**src/rtl/rc4_pkg.sv**
```systemverilog
// rc4_pkg: shared types for the RC4 keystream XOR stage.
// Optional feature macro: RC4_DROP_EN (adds the DROP state and its default count).
package rc4_pkg;

    typedef logic [7:0] byte_t;

    typedef enum logic [2:0] {
        ST_IDLE      = 3'd0,
        ST_WAIT_INIT = 3'd1,
`ifdef RC4_DROP_EN
        ST_DROP      = 3'd2,
`endif
        ST_RUN       = 3'd3,
        ST_DRAIN     = 3'd4
    } state_t;

`ifdef RC4_DROP_EN
    localparam int DROP_N_DEFAULT = 256;
`endif

endpackage

```
**src/rtl/rc4_ks_fifo.sv**
```systemverilog
// rc4_ks_fifo: small synchronous FIFO buffering keystream bytes.
// Pushes into a full FIFO and pops from an empty FIFO are ignored;
// flush empties the FIFO and takes priority over push/pop.
module rc4_ks_fifo
    import rc4_pkg::*;
#(
    parameter int DEPTH = 4,
    localparam int PTR_W = $clog2(DEPTH),
    localparam int CNT_W = $clog2(DEPTH + 1)
) (
    input  logic             clk,
    input  logic             rst,
    input  logic             push,
    input  logic             pop,
    input  logic             flush,
    input  logic [7:0]       din,
    output logic [7:0]       dout,
    output logic             full,
    output logic             empty,
    output logic [CNT_W-1:0] count
);

    byte_t            mem_q [DEPTH];
    byte_t            mem_d [DEPTH];
    logic [PTR_W-1:0] rd_ptr_q, rd_ptr_d;
    logic [PTR_W-1:0] wr_ptr_q, wr_ptr_d;
    logic [CNT_W-1:0] count_q, count_d;
    logic             do_push;
    logic             do_pop;

    assign full    = (count_q == CNT_W'(DEPTH));
    assign empty   = (count_q == '0);
    assign count   = count_q;
    assign dout    = mem_q[rd_ptr_q];
    assign do_push = push && !full;
    assign do_pop  = pop && !empty;

    // Next storage, pointer and occupancy values from push/pop/flush.
    always_comb begin
        mem_d    = mem_q;
        rd_ptr_d = rd_ptr_q;
        wr_ptr_d = wr_ptr_q;
        count_d  = count_q;
        if (flush) begin
            rd_ptr_d = '0;
            wr_ptr_d = '0;
            count_d  = '0;
        end else begin
            if (do_push) begin
                mem_d[wr_ptr_q] = din;
                wr_ptr_d        = wr_ptr_q + PTR_W'(1);
            end
            if (do_pop) begin
                rd_ptr_d = rd_ptr_q + PTR_W'(1);
            end
            case ({do_push, do_pop})
                2'b10:   count_d = count_q + CNT_W'(1);
                2'b01:   count_d = count_q - CNT_W'(1);
                default: count_d = count_q;
            endcase
        end
    end

    // FIFO state registers, cleared by the asynchronous active-low reset.
    always_ff @(posedge clk or negedge rst) begin
        if (!rst) begin
            mem_q    <= '{default: '0};
            rd_ptr_q <= '0;
            wr_ptr_q <= '0;
            count_q  <= '0;
        end else begin
            mem_q    <= mem_d;
            rd_ptr_q <= rd_ptr_d;
            wr_ptr_q <= wr_ptr_d;
            count_q  <= count_d;
        end
    end

endmodule

```
**src/rtl/rc4_xor_stage.sv**
```systemverilog
// rc4_xor_stage: buffers RC4 keystream bytes and XORs them with a
// valid/ready plaintext stream, sequencing the generator's rdy/done
// handshake once per message of msg_len bytes.
// Optional feature macro: RC4_DROP_EN (discard DROP_N keystream bytes
// at the start of each message, i.e. RC4-drop[N]).
module rc4_xor_stage
    import rc4_pkg::*;
#(
    parameter int DEPTH = 4,
    parameter int LEN_W = 16
`ifdef RC4_DROP_EN
    ,
    parameter int DROP_N = DROP_N_DEFAULT
`endif
) (
    input  logic             clk,
    input  logic             rst,
    input  logic             start,
    input  logic [LEN_W-1:0] msg_len,
    output logic             busy,
    output logic             done,
    input  logic             ks_init_done,
    input  logic             ks_valid,
    input  logic [7:0]       ks_data,
    output logic             ks_rdy,
    output logic             ks_done,
    input  logic             din_valid,
    input  logic [7:0]       din,
    output logic             din_ready,
    output logic             dout_valid,
    output logic [7:0]       dout,
    input  logic             dout_ready,
    output logic             overflow
);

    localparam int CNT_W = $clog2(DEPTH + 1);
    localparam logic [CNT_W-1:0] RDY_MAX = CNT_W'(DEPTH - 2);

    state_t           state_q, state_d;
    logic [LEN_W-1:0] remaining_q, remaining_d;
    byte_t            dout_q, dout_d;
    logic             dout_valid_q, dout_valid_d;
    logic             overflow_q, overflow_d;
    logic             done_q, done_d;
    logic             ks_done_q, ks_done_d;

`ifdef RC4_DROP_EN
    localparam int DROP_W = $clog2(DROP_N + 1);
    localparam logic [DROP_W-1:0] DROP_LAST = DROP_W'(DROP_N - 1);
    logic [DROP_W-1:0] drop_cnt_q, drop_cnt_d;
`endif

    logic             fifo_push;
    logic             fifo_pop;
    logic             fifo_flush;
    logic [7:0]       fifo_head;
    logic             fifo_full;
    logic             fifo_empty;
    logic [CNT_W-1:0] fifo_count;

    rc4_ks_fifo #(
        .DEPTH(DEPTH)
    ) u_fifo (
        .clk  (clk),
        .rst  (rst),
        .push (fifo_push),
        .pop  (fifo_pop),
        .flush(fifo_flush),
        .din  (ks_data),
        .dout (fifo_head),
        .full (fifo_full),
        .empty(fifo_empty),
        .count(fifo_count)
    );

    assign busy       = (state_q != ST_IDLE);
    assign done       = done_q;
    assign ks_done    = ks_done_q;
    assign dout_valid = dout_valid_q;
    assign dout       = dout_q;
    assign overflow   = overflow_q;

    // Message sequencing, keystream buffering, XOR datapath and handshakes.
    always_comb begin
        state_d      = state_q;
        remaining_d  = remaining_q;
        dout_d       = dout_q;
        dout_valid_d = dout_valid_q;
        overflow_d   = overflow_q;
        done_d       = 1'b0;
        ks_done_d    = 1'b0;
        fifo_push    = 1'b0;
        fifo_pop     = 1'b0;
        fifo_flush   = 1'b0;
        ks_rdy       = 1'b0;
        din_ready    = 1'b0;
`ifdef RC4_DROP_EN
        drop_cnt_d   = drop_cnt_q;
`endif

        if (dout_valid_q && dout_ready) begin
            dout_valid_d = 1'b0;
        end

        case (state_q)
            ST_IDLE: begin
                if (start) begin
                    if (msg_len != '0) begin
                        remaining_d = msg_len;
                        state_d     = ST_WAIT_INIT;
                    end else begin
                        done_d = 1'b1;
                    end
                end
            end

            ST_WAIT_INIT: begin
                if (ks_init_done) begin
`ifdef RC4_DROP_EN
                    drop_cnt_d = '0;
                    state_d    = ST_DROP;
`else
                    state_d    = ST_RUN;
`endif
                end
            end

`ifdef RC4_DROP_EN
            ST_DROP: begin
                ks_rdy = 1'b1;
                if (ks_valid) begin
                    if (drop_cnt_q == DROP_LAST) begin
                        drop_cnt_d = '0;
                        state_d    = ST_RUN;
                    end else begin
                        drop_cnt_d = drop_cnt_q + DROP_W'(1);
                    end
                end
            end
`endif

            ST_RUN: begin
                ks_rdy    = (fifo_count <= RDY_MAX);
                din_ready = !fifo_empty && (!dout_valid_q || dout_ready) &&
                            (remaining_q != '0);
                if (ks_valid) begin
                    if (fifo_full) begin
                        overflow_d = 1'b1;
                    end else begin
                        fifo_push = 1'b1;
                    end
                end
                if (din_valid && din_ready) begin
                    fifo_pop     = 1'b1;
                    dout_d       = din ^ fifo_head;
                    dout_valid_d = 1'b1;
                    remaining_d  = remaining_q - LEN_W'(1);
                    if (remaining_q == LEN_W'(1)) begin
                        state_d = ST_DRAIN;
                    end
                end
            end

            ST_DRAIN: begin
                if (!dout_valid_q || dout_ready) begin
                    done_d     = 1'b1;
                    ks_done_d  = 1'b1;
                    fifo_flush = 1'b1;
                    state_d    = ST_IDLE;
                end
            end

            default: begin
                state_d = ST_IDLE;
            end
        endcase
    end

    // Control and datapath registers, cleared by the asynchronous active-low reset.
    always_ff @(posedge clk or negedge rst) begin
        if (!rst) begin
            state_q      <= ST_IDLE;
            remaining_q  <= '0;
            dout_q       <= '0;
            dout_valid_q <= 1'b0;
            overflow_q   <= 1'b0;
            done_q       <= 1'b0;
            ks_done_q    <= 1'b0;
`ifdef RC4_DROP_EN
            drop_cnt_q   <= '0;
`endif
        end else begin
            state_q      <= state_d;
            remaining_q  <= remaining_d;
            dout_q       <= dout_d;
            dout_valid_q <= dout_valid_d;
            overflow_q   <= overflow_d;
            done_q       <= done_d;
            ks_done_q    <= ks_done_d;
`ifdef RC4_DROP_EN
            drop_cnt_q   <= drop_cnt_d;
`endif
        end
    end

endmodule
```
**config.mk**
```make
export PLATFORM = ihp-sg13g2
export DESIGN_NAME = rc4_xor_stage
export DESIGN_NICKNAME = d
export VERILOG_FILES = /design/src/rtl/rc4_pkg.sv /design/src/rtl/rc4_ks_fifo.sv /design/src/rtl/rc4_xor_stage.sv
export SDC_FILE = /design/constraint.sdc
export NUM_CORES = 1
export LEC_CHECK = 0
export ABC_AREA = 1
export BUFFER_PORTS_ARGS = -buffer_cell sg13g2_buf_2
export CAP_MARGIN = 10
export CELL_PAD_IN_SITES_DETAIL_PLACEMENT = 0
export CELL_PAD_IN_SITES_GLOBAL_PLACEMENT = 1
export CORE_MARGIN = 20
export CORE_UTILIZATION = 44
export DETAILED_ROUTE_END_ITERATION = 10
export GPL_TIMING_DRIVEN = 0
export PLACE_DENSITY_LB_ADDON = 0.3
export SETUP_SLACK_MARGIN = 0.05
export SYNTH_ARGS = -nofsm -noshare
export SYNTH_HDL_FRONTEND = slang
export SYNTH_SLANG_ARGS = --single-unit
```
**constraint.sdc**
```tcl
create_clock -name clk -period 2.2 [get_ports clk]
set_clock_uncertainty 0.2 [all_clocks]
set_input_delay 0.44 -clock clk [delete_from_list [all_inputs] [get_ports clk]]
set_output_delay 0.44 -clock clk [all_outputs]
set_load 0.05 [all_outputs]
```
==> impl_metrics.tcl, run 1 <==
set metrics [dict create \
    drv_fanout 1 \
    yosys.cell_types.count 26 \
    synthTopCellsByArea "dfrbpq_1 (53%), o21ai_1 (8.9%), nand2_1 (8.6%)" \
    htree_levels 4 \
    postRouteAntennaNets 0 \
    rsz0062_at_grt "no" \
    syn_to_final_growth_pct 18.32 \
    most-common-layout-cells "nand2_1 (77), dfrbpq_1 (70), o21ai_1 (64)" \
    gp_congestion 0.4947 \
    path_class "flip-flop to output port" \
    grt_pass1_vias 3543 \
    critPathCaptureType "output port" \
    status "finished with violations" \
    drive_gt1_frac 0.1667 \
    min_path_type "flip-flop to flip-flop" \
    drt_wl_total_mm 13.55 \
    clkTransAtPathRegs_ns 0.03 \
    power.density_mw_per_mm2 697.5 \
    grt_pass1_wl_mm 22.14 \
    drc 0 \
    antenna_found_initial 0 \
    ys_seq_area_frac 0.5269 \
    finalSetupTns_ns 0 \
    slew_violations 0 \
    yosys_register_bits 70 \
    crit_path_max_fanout 8 \
    fillers 825 \
    stdcell_count 540 \
    die_w_um 161.6 \
    violations "fanout limit" \
    max_clock_freq_ghz 0.4973 \
    dieArea_mm2 0.02612 \
    setup_viol 0 \
    cts_buffers 17 \
    num_vias 3207 \
    required_ns 1.56 \
    ys_warn_count 1 \
    p_leak_nw 445.1 \
    synth.avg_cell_area_um2 15.17 \
    cts.sinks 70 \
    finalCriticalPeriod_ns 2.011 \
    tightest_slew_ns 0.2481 \
    final_common_cell "nand2_1" \
    clk_latency_ns 0.33 \
    routedWlPerCell_um 25.10 \
    io_buffers 53 \
    netlist_area_mm2 0.006508 \
    cts_root_buf "buf_4" \
    dp.cells 512 \
    layout.nets 571 \
    grt_overflow 0 \
    drt_first_pass_iters 4 \
    grt_max_degree 17 \
    period_share 0.9140 \
    power_mw 5.371 \
    yosysTopAreaCell "dfrbpq_1" \
    maxSlewHeadroom 0.9010 \
    fin_util 0.5411 \
    syn_inst 429 \
    place_area_mm2 0.007207 \
    die_h_um 161.6 \
    synth_top_cell_area_share 0.5269 \
    ioPinCount 54 \
    via_per_inst 5.939 \
    drv_cap 0 \
    vdd_drop_max_mv 10.12 \
    core-area_mm2 0.01423 \
    cts_buffer_depth 2 \
    hold_viol_final 0 \
    tapCellCount 0 \
    diodes 0 \
    grtUsageTotal 0.07458 \
    drt_iter0_markers 192 \
    arrival_ns 1.37 \
    fin_area_mm2 0.007700 \
    startpoint_type "flip-flop" \
    start_util 0.4574 \
    synth.net_count 468 \
    hpwl_mm 10.51 \
    cts_tree "built" \
    row_count 31 \
]
-- area by class of cell --
type	count	area [um^2]	share of cell area
inverter	39	214.1	0.02780
timing repair buffer	84	729.4	0.09472
buffer	18	177.8	0.02309
clock inverter	10	54.43	0.007069
clock buffer	17	391.9	0.05090
multi-input combinational	302	2703	0.3511
sequential	70	3429	0.4453
-- path summary, 6_finish.rpt --
| check | startpoint | to | slack (ns) | depth (start not counted) |
|---|---|---|---|---|
| min | overflow | overflow | 0.08 | 1 |
| min reg2reg | overflow | overflow | 0.08 | 1 |
| max | state_q[0] | ks_rdy | 0.19 | 6 |
| max in group asynchronous | rst | u_fifo.wr_ptr_q[1] | 1.21 | 3 |
| max reg2reg | remaining_q[0] | remaining_q[14] | 0.23 | 13 |
| min in group asynchronous | rst | dout[6] | 0.29 | 2 |
-- power breakdown --
part | switching [mW] | internal, mW | total, mW
clock | 0.362 | 0.561 | 0.924
combinational | 1.06 | 0.631 | 1.69
sequential | 0.217 | 2.54 | 2.76
total | 1.64 | 3.73 | 5.37
-- worst max-delay path: stages, from the launching register on --
cell	delay, ns
dfrbpq_1	0.22
nand3_1	0.10
buf_4	0.12
buf_1	0.11
buf_1	0.17
nor3_1	0.13
buf_2	0.18
-- synthesized netlist by cell type, drive strengths merged --
library cell	count
nor4	3
a21o	8
nor3	7
mux2	2
o21ai	64
nand3	10
nand4	4
dfrbpq	70
and2	3
inv	39
a22oi	4
nand2b	10
nor2	37
nor2b	5
or2	1
a21oi	48
xnor2	9
buf	18
xor2	1
nand2	81
nand3b	5
-- cell families after synthesis --
family                    after synthesis  synth area share
and+or+nand+nor                       166            0.2071
buffers and inverters                  57           0.05882
xor gates and xnor gates               10           0.02230
AOI/OAI and AO/OA                     124            0.1792
DFF                                    70            0.5269
muxes                                   2          0.005576
-- per-layer routing --
layer / share of wire / vias to the layer above / track usage / wire (um)
Metal1: - / 1692 / - / -
Metal2: 0.48 / 1479 / 0.1668 / 6538
Metal3: 0.51 / 36 / 0.1347 / 6885
Metal4: 0.0096 / 0 / 0 / 130
Metal5: 0 / - / 0 / 0
-- flip-flops by register name, summed over array words and instances (netlist names) --
register,cells
ks_done,1
dout,8
dout_valid,1
remaining_q,16
u_fifo.wr_ptr_q,2
overflow,1
state_q,3
u_fifo.mem_q,32
u_fifo.count,3
u_fifo.rd_ptr_q,2
done,1
-- per-stage QoR --
step / hold slack (ns) / setup slack [ns]
6_report: 0.08268 / 0.1893
5_1_grt: 0.09256 / 0.05173
4_1_cts: 0.08665 / 0.05288
3_5_place_dp: 0.07534 / -0.04621
3_3_place_gp: 0.07368 / 0.2273
2_1_floorplan: 0.06742 / 0.4825
-- what timing repair did --
item                                    in CTS  in global routing
hold buffers                                 0                  0
pin swaps                                    0                  1
resized for setup                            3                  7
endpoints found under the setup margin       1                  8
setup buffers                                0                  1
No activity file was read; power rests on OpenSTA's default activity.
==> run 2, diff against run 1 <==
--- a/config.mk
+++ b/config.mk
@@ -12,6 +12,7 @@
 export CELL_PAD_IN_SITES_GLOBAL_PLACEMENT = 1
 export CORE_MARGIN = 20
 export CORE_UTILIZATION = 44
+export CTS_BUF_LIST = sg13g2_buf_8
 export DETAILED_ROUTE_END_ITERATION = 10
 export GPL_TIMING_DRIVEN = 0
 export PLACE_DENSITY_LB_ADDON = 0.3
==> run 2 against run 1 <==
Highest routed layer unchanged. Core utilization down 0.077 points. Fmax up 0.11%. Count of clock-buffer cells in the layout unchanged. Die area unchanged. Combinational power about the same. Register-to-register slack about the same. Via count about the same. Final cell count unchanged. The flow still finishes with violations (fanout limit). Global-route usage about the same. Critical path type unchanged. Routed wire length up 0.13%. Flip-flop and latch count unchanged. Sequential power about the same.
==> impl_metrics.tcl, run 2 (same netlist as run 1, synthesis figures left out) <==
set metrics [dict create \
    status "finished with violations" \
    violations "fanout limit" \
    internal_power_mw 3.739 \
    via_per_inst 5.941 \
    slew_violations 0 \
    vdd_drop_max_mv 10.01 \
    path_class "flip-flop to output port" \
    cts_root_buf "buf_8" \
    pwr-share-seq 0.514 \
    power.switching_mw 1.635 \
    clkTransAtPathRegs_ns 0.03 \
    grt_pass1_vias 3543 \
    drv_fanout 1 \
    antenna_found_initial 0 \
    grt_max_degree 17 \
    drt_wl_total_mm 13.57 \
    p_clk_frac 0.175 \
    timing.rr.start "remaining_q[0]" \
    grt_overflow 0 \
    power.density_mw_per_mm2 698.9 \
    max_clock_freq_ghz 0.4979 \
    cts_tree "built" \
    cts.sinks 70 \
    hp-start "overflow" \
    tightest_slew_ns 0.2638 \
    required_ns 1.56 \
    hpwl_mm 10.51 \
    r2r_cells 13 \
    regMostFlops "u_fifo.mem_q" \
    p_leak_nw 444.3 \
    largest_reg_flops 32 \
    postRouteAntennaNets 0 \
    drive_gt1_frac 0.1630 \
    cts_hold_buf 0 \
    regToRegSetupSlack_ns 0.23 \
    rsz0062_at_grt "no" \
    swShare 0.3043 \
    gp_congestion 0.4947 \
    drt_iter0_markers 157 \
    stdcell_count 540 \
    min_path_type "flip-flop to flip-flop" \
    dp.cells 512 \
    num_vias 3208 \
    finalCriticalPeriod_ns 2.008 \
    most-common-layout-cells "nand2_1 (77), dfrbpq_1 (70), o21ai_1 (64)" \
    period_share 0.9129 \
    ioPinCount 54 \
    startpoint_type "flip-flop" \
    layout.nets 571 \
    tapCellCount 0 \
    maxSlewHeadroom 0.8948 \
    routedWlPerCell_um 25.13 \
    power_mw 5.374 \
    die_w_um 161.6 \
    die_h_um 161.6 \
    htree_levels 4 \
    clk_latency_ns 0.22 \
    drc 0 \
    min_to "overflow" \
    p_comb_frac 0.312 \
    drv_cap 0 \
    arrival_ns 1.37 \
    syn_to_final_growth_pct 18.15 \
    finalWorstSetupSlack_ns 0.1916 \
    start_util 0.4574 \
    setup_viol 0 \
    row_count 31 \
    grtUsageTotal 0.07469 \
    dieArea_mm2 0.02612 \
    crit_path_max_fanout 8 \
    core-area_mm2 0.01423 \
    hold_viol_final 0 \
    critPathCaptureType "output port" \
    cts_buffers 17 \
    r2r_end "remaining_q[14]" \
    io_buffers 53 \
    grt_pass1_wl_mm 22.15 \
    finalSetupTns_ns 0 \
    cts_buffer_depth 2 \
    holdPathStages 1 \
    final_common_cell "nand2_1" \
    diodes 0 \
    drt_first_pass_iters 4 \
    place_ws_ns -0.04621 \
]
==> run 2: cell count changes in the layout (fill, tap and decap cells not counted) <==
cell    delta
nor2_1     +1
nor2_2     -1
buf_4      -1
buf_1      +1
==> run 2: critical path, stage by stage, from the launching register on <==
cell,delay [ns]
dfrbpq_1,0.22
nand3_1,0.10
buf_2,0.15
inv_2,0.09
buf_1,0.12
buf_4,0.14
nand2_1,0.09
nor2_1,0.09
buf_4,0.15
==> run 2: final cells by class <==
type | count | area, um^2
Sequential cell | 70 | 3429
Inverter | 39 | 214.1
Clock buffer | 17 | 401.0
Timing Repair Buffer | 84 | 720.3
Buffer | 18 | 170.6
Fill cell | 831 | 6541
Multi-Input combinational cell | 302 | 2700
Clock inverter | 10 | 54.43
==> run 2: repair_timing <==
| item | 4_1_cts | 5_1_grt |
|---|---|---|
| endpoints found under the hold margin | 0 | 0 |
| pin swaps | 0 | 1 |
| setup endpoints to repair | 1 | 7 |
| setup buffers | 0 | 1 |
| gates resized for setup | 1 | 5 |
==> run 2: per-layer routing <==
layer | routed length, um | GRT usage | vias to the layer above
Metal1 | - | - | 1692
Metal2 | 6564 | 0.1668 | 1482
Metal3 | 6898 | 0.1351 | 34
Metal4 | 109 | 0 | 0
Metal5 | 0 | 0 | -
==> run 2: power by group through the flow <==
stage | clock network (mW) | logic, mW | registers (mW)
final | 0.938 | 1.67 | 2.76
after detailed placement | 0 | 1.64 | 2.77
after CTS | 0.956 | 1.66 | 2.76
after floorplan | 0 | 1.02 | 2.87
after global routing | 1.01 | 1.88 | 2.80
after global placement | 0 | 1.55 | 2.76
==> run 2: how the worst max path moves through the flow <==
stage | start | to | slack (ns) | cells after the start
floorplan | state_q[0] | din_ready | 0.48 | 6
global placement | dout_ready | remaining_q[11] | 0.23 | 10
detailed placement | dout_ready | remaining_q[14] | -0.05 | 13
CTS | remaining_q[0] | remaining_q[14] | 0.07 | 13
global route | state_q[0] | din_ready | 0.06 | 8
finish | state_q[0] | din_ready | 0.19 | 8
==> run 2: through the flow <==
| stage | cell area, um^2 | hold WS (ns) | utilization |
|---|---|---|---|
| CTS | 7664 | 0.08540 | 0.5386 |
| global placement | 6989 | 0.07368 | 0.4911 |
| global route | 7689 | 0.1038 | 0.5404 |
| detailed placement | 7207 | 0.07534 | 0.5064 |
| finish | 7689 | 0.08147 | 0.5404 |
| floorplan | 6508 | 0.06742 | - |
==> run 3, diff against run 2 <==
--- a/config.mk
+++ b/config.mk
@@ -19,4 +19,5 @@
 export SETUP_SLACK_MARGIN = 0.05
 export SYNTH_ARGS = -nofsm -noshare
 export SYNTH_HDL_FRONTEND = slang
+export SYNTH_HIERARCHICAL = 1
 export SYNTH_SLANG_ARGS = --single-unit
==> run 3 against run 2 <==
The flow still finishes with violations (fanout limit). Clock power is 0.9% higher. Synthesized area up 8.4%. Sequential share of layout area decreased by 3.2 points. Final cell count is 12% higher. Non-clock buffer count is 8 higher. Fmax hardly changed. Sequential power decreased by 3%. Flip-flop and latch count stayed put. Count of clock-buffer cells in the layout stayed put.
==> impl_metrics.tcl, run 3 <==
set metrics [dict create \
    io_buffers 53 \
    crit_top_cell "buf_2" \
    critPathCaptureType "output port" \
    cts_root_buf "buf_8" \
    finalSetupTns_ns 0 \
    cp.buffers_inverters 5 \
    tightest_slew_ns 0.2810 \
    synthTopCellsByArea "dfrbpq_1 (49%), nand2_1 (13%), o21ai_1 (7.3%)" \
    violations "fanout limit" \
    layout.nets 635 \
    cts_buffer_depth 2 \
    start_util 0.4622 \
    power.density_mw_per_mm2 677.8 \
    most-common-layout-cells "nand2_1 (122), dfrbpq_1 (69), buf_2 (66)" \
    grt_pass1_vias 3572 \
    power_mw 5.617 \
    grt_overflow 0 \
    yosysMostFrequentCell "nand2_1" \
    vdd_drop_max_mv 10.72 \
    postRouteAntennaNets 0 \
    holdWs_ns 0.08528 \
    path_delay_family "buffers and inverters" \
    finalCriticalPeriod_ns 2.007 \
    hpwl_mm 11.40 \
    yosys.cell_types.count 28 \
    slowest_delay_ns 0.21 \
    status "finished with violations" \
    regToRegSetupSlack_ns 0.22 \
    slew_violations 0 \
    yosys_register_bits 70 \
    grtUsageTotal 0.07323 \
    routedLengthmetal2_mm 8.026 \
    die_h_um 166.7 \
    drt_iter0_markers 130 \
    period_share 0.9124 \
    ys_seq_area_frac 0.4859 \
    cts_hold_buf 0 \
    crit_path_max_fanout 8 \
    metal4_length_um 300 \
    cts.sinks 70 \
    hold_viol_final 0 \
    setup_viol 0 \
    drt_first_pass_iters 4 \
    row_count 32 \
    maxSlewHeadroom 0.8879 \
    core-area_mm2 0.01527 \
    required_ns 1.56 \
    min_path_type "flip-flop to flip-flop" \
    cp_slowest_cell "dfrbpq_2" \
    clkTransAtPathRegs_ns 0.03 \
    synth.net_count 527 \
    drive_gt1_frac 0.2119 \
    syn_to_final_growth_pct 17.40 \
    stdcell_count 604 \
    routedWlPerCell_um 24.31 \
    tapCellCount 0 \
    wl_metal3_mm 6.357 \
    cts_tree "built" \
    yosysTopAreaCell "dfrbpq_1" \
    synthFlopType "dfrbpq_1" \
    p_leak_nw 475.3 \
    rsz0062_at_grt "no" \
    fin_util 0.5427 \
    grt_pass1_wl_mm 23.13 \
    regMostFlops "u_fifo/mem_q" \
    die_w_um 166.7 \
    max_clock_freq_ghz 0.4982 \
    path_class "flip-flop to output port" \
    dieArea_mm2 0.02777 \
    drt_wl_total_mm 14.69 \
    grt_max_degree 17 \
    synth.avg_cell_area_um2 14.46 \
    cts_buffers 17 \
    netlist_area_mm2 0.007058 \
    via_per_inst 5.753 \
    syn_inst 488 \
    dp.cells 571 \
    synth_top_cells_by_count "nand2_1 (122), dfrbpq_1 (70), o21ai_1 (57)" \
    ys_warn_count 4 \
    drv_cap 0 \
    clk_latency_ns 0.22 \
    antenna_found_initial 0 \
    synth_top_cell_area_share 0.4859 \
    num_vias 3475 \
    largest_reg_flops 32 \
    htree_levels 4 \
    diodes 0 \
    drc 0 \
    arrival_ns 1.37 \
    gp_congestion 0.5349 \
    startpoint_type "flip-flop" \
    drv_fanout 1 \
    final_common_cell "nand2_1" \
    ioPinCount 54 \
    path_cells "nand3_1 -> buf_1 -> inv_2 -> buf_2 -> buf_2 -> nand2_1 -> nor3_1 -> buf_2" \
]
## run 3: metal layers
layer / GRT usage / part of all wire / vias up
Metal5: 0 / 0 / -
Metal4: 0 / 0.020 / 0
Metal3: 0.1127 / 0.43 / 54
Metal2: 0.1890 / 0.55 / 1583
Metal1: - / - / 1838
## run 3: metrics by stage
stage	setup slack [ns]	cell area (um^2)
finish	0.1927	8286
global route	0.04962	8286
CTS	0.04575	8236
detailed placement	-0.1835	7757
global placement	0.2199	7539
floorplan	0.4157	7058
## run 3: logic make-up (layout without fill, tap and decap cells)
kind of cell,count (synthesis),count (layout),share of synthesized area
and+or+nand+nor,226,226,0.2571
AOI/OAI and AO/OA,105,105,0.1378
buffers and inverters,74,190,0.09178
DFF,70,70,0.4859
xor gates and xnor gates,12,12,0.02468
muxes,1,1,0.002828
## run 3: report_power, final
part | switching (mW) | internal (mW) | total (mW)
clock network | 0.371 | 0.575 | 0.946
registers | 0.213 | 2.48 | 2.69
logic | 1.24 | 0.743 | 1.98
## run 3: cell type report
class	count	area (um^2)
Fill cell	909	6984
Sequential cell	70	3431
Multi-Input combinational cell	344	2988
Timing Repair Buffer	89	762.0
Clock buffer	17	401.0
Buffer	21	355.6
Inverter	53	293.9
Clock inverter	10	54.43
## run 3: final timing paths
path                                    endpoint       start  cells past startpoint
worst max-delay path                   din_ready  state_q[0]                      8
worst min-delay path                    overflow    overflow                      1
worst max register to register  u_fifo/mem_q[31]  state_q[0]                     13
worst min register to register          overflow    overflow                      1
max in group asynchronous         remaining_q[8]         rst                      4
min in group asynchronous         remaining_q[7]         rst                      2
## run 3: worst reg2reg max path, stage by stage, from the launching register on
cell and delay, ns:
dfrbpq_2 0.21, nand3_1 0.12, buf_2 0.12, buf_2 0.13, buf_2 0.11, buf_4 0.10, nor3_2 0.10, nand2_2 0.09
nor2_2 0.10, nand3_1 0.12, buf_4 0.12, buf_8 0.08, buf_2 0.12, o21ai_1 0.10
## run 3: what timing repair did
item | 4_1_cts | 5_1_grt
endpoints found under the setup margin | 31 | 32
setup buffers | 1 | 5
resized for setup | 6 | 6
pin swaps | 1 | 3
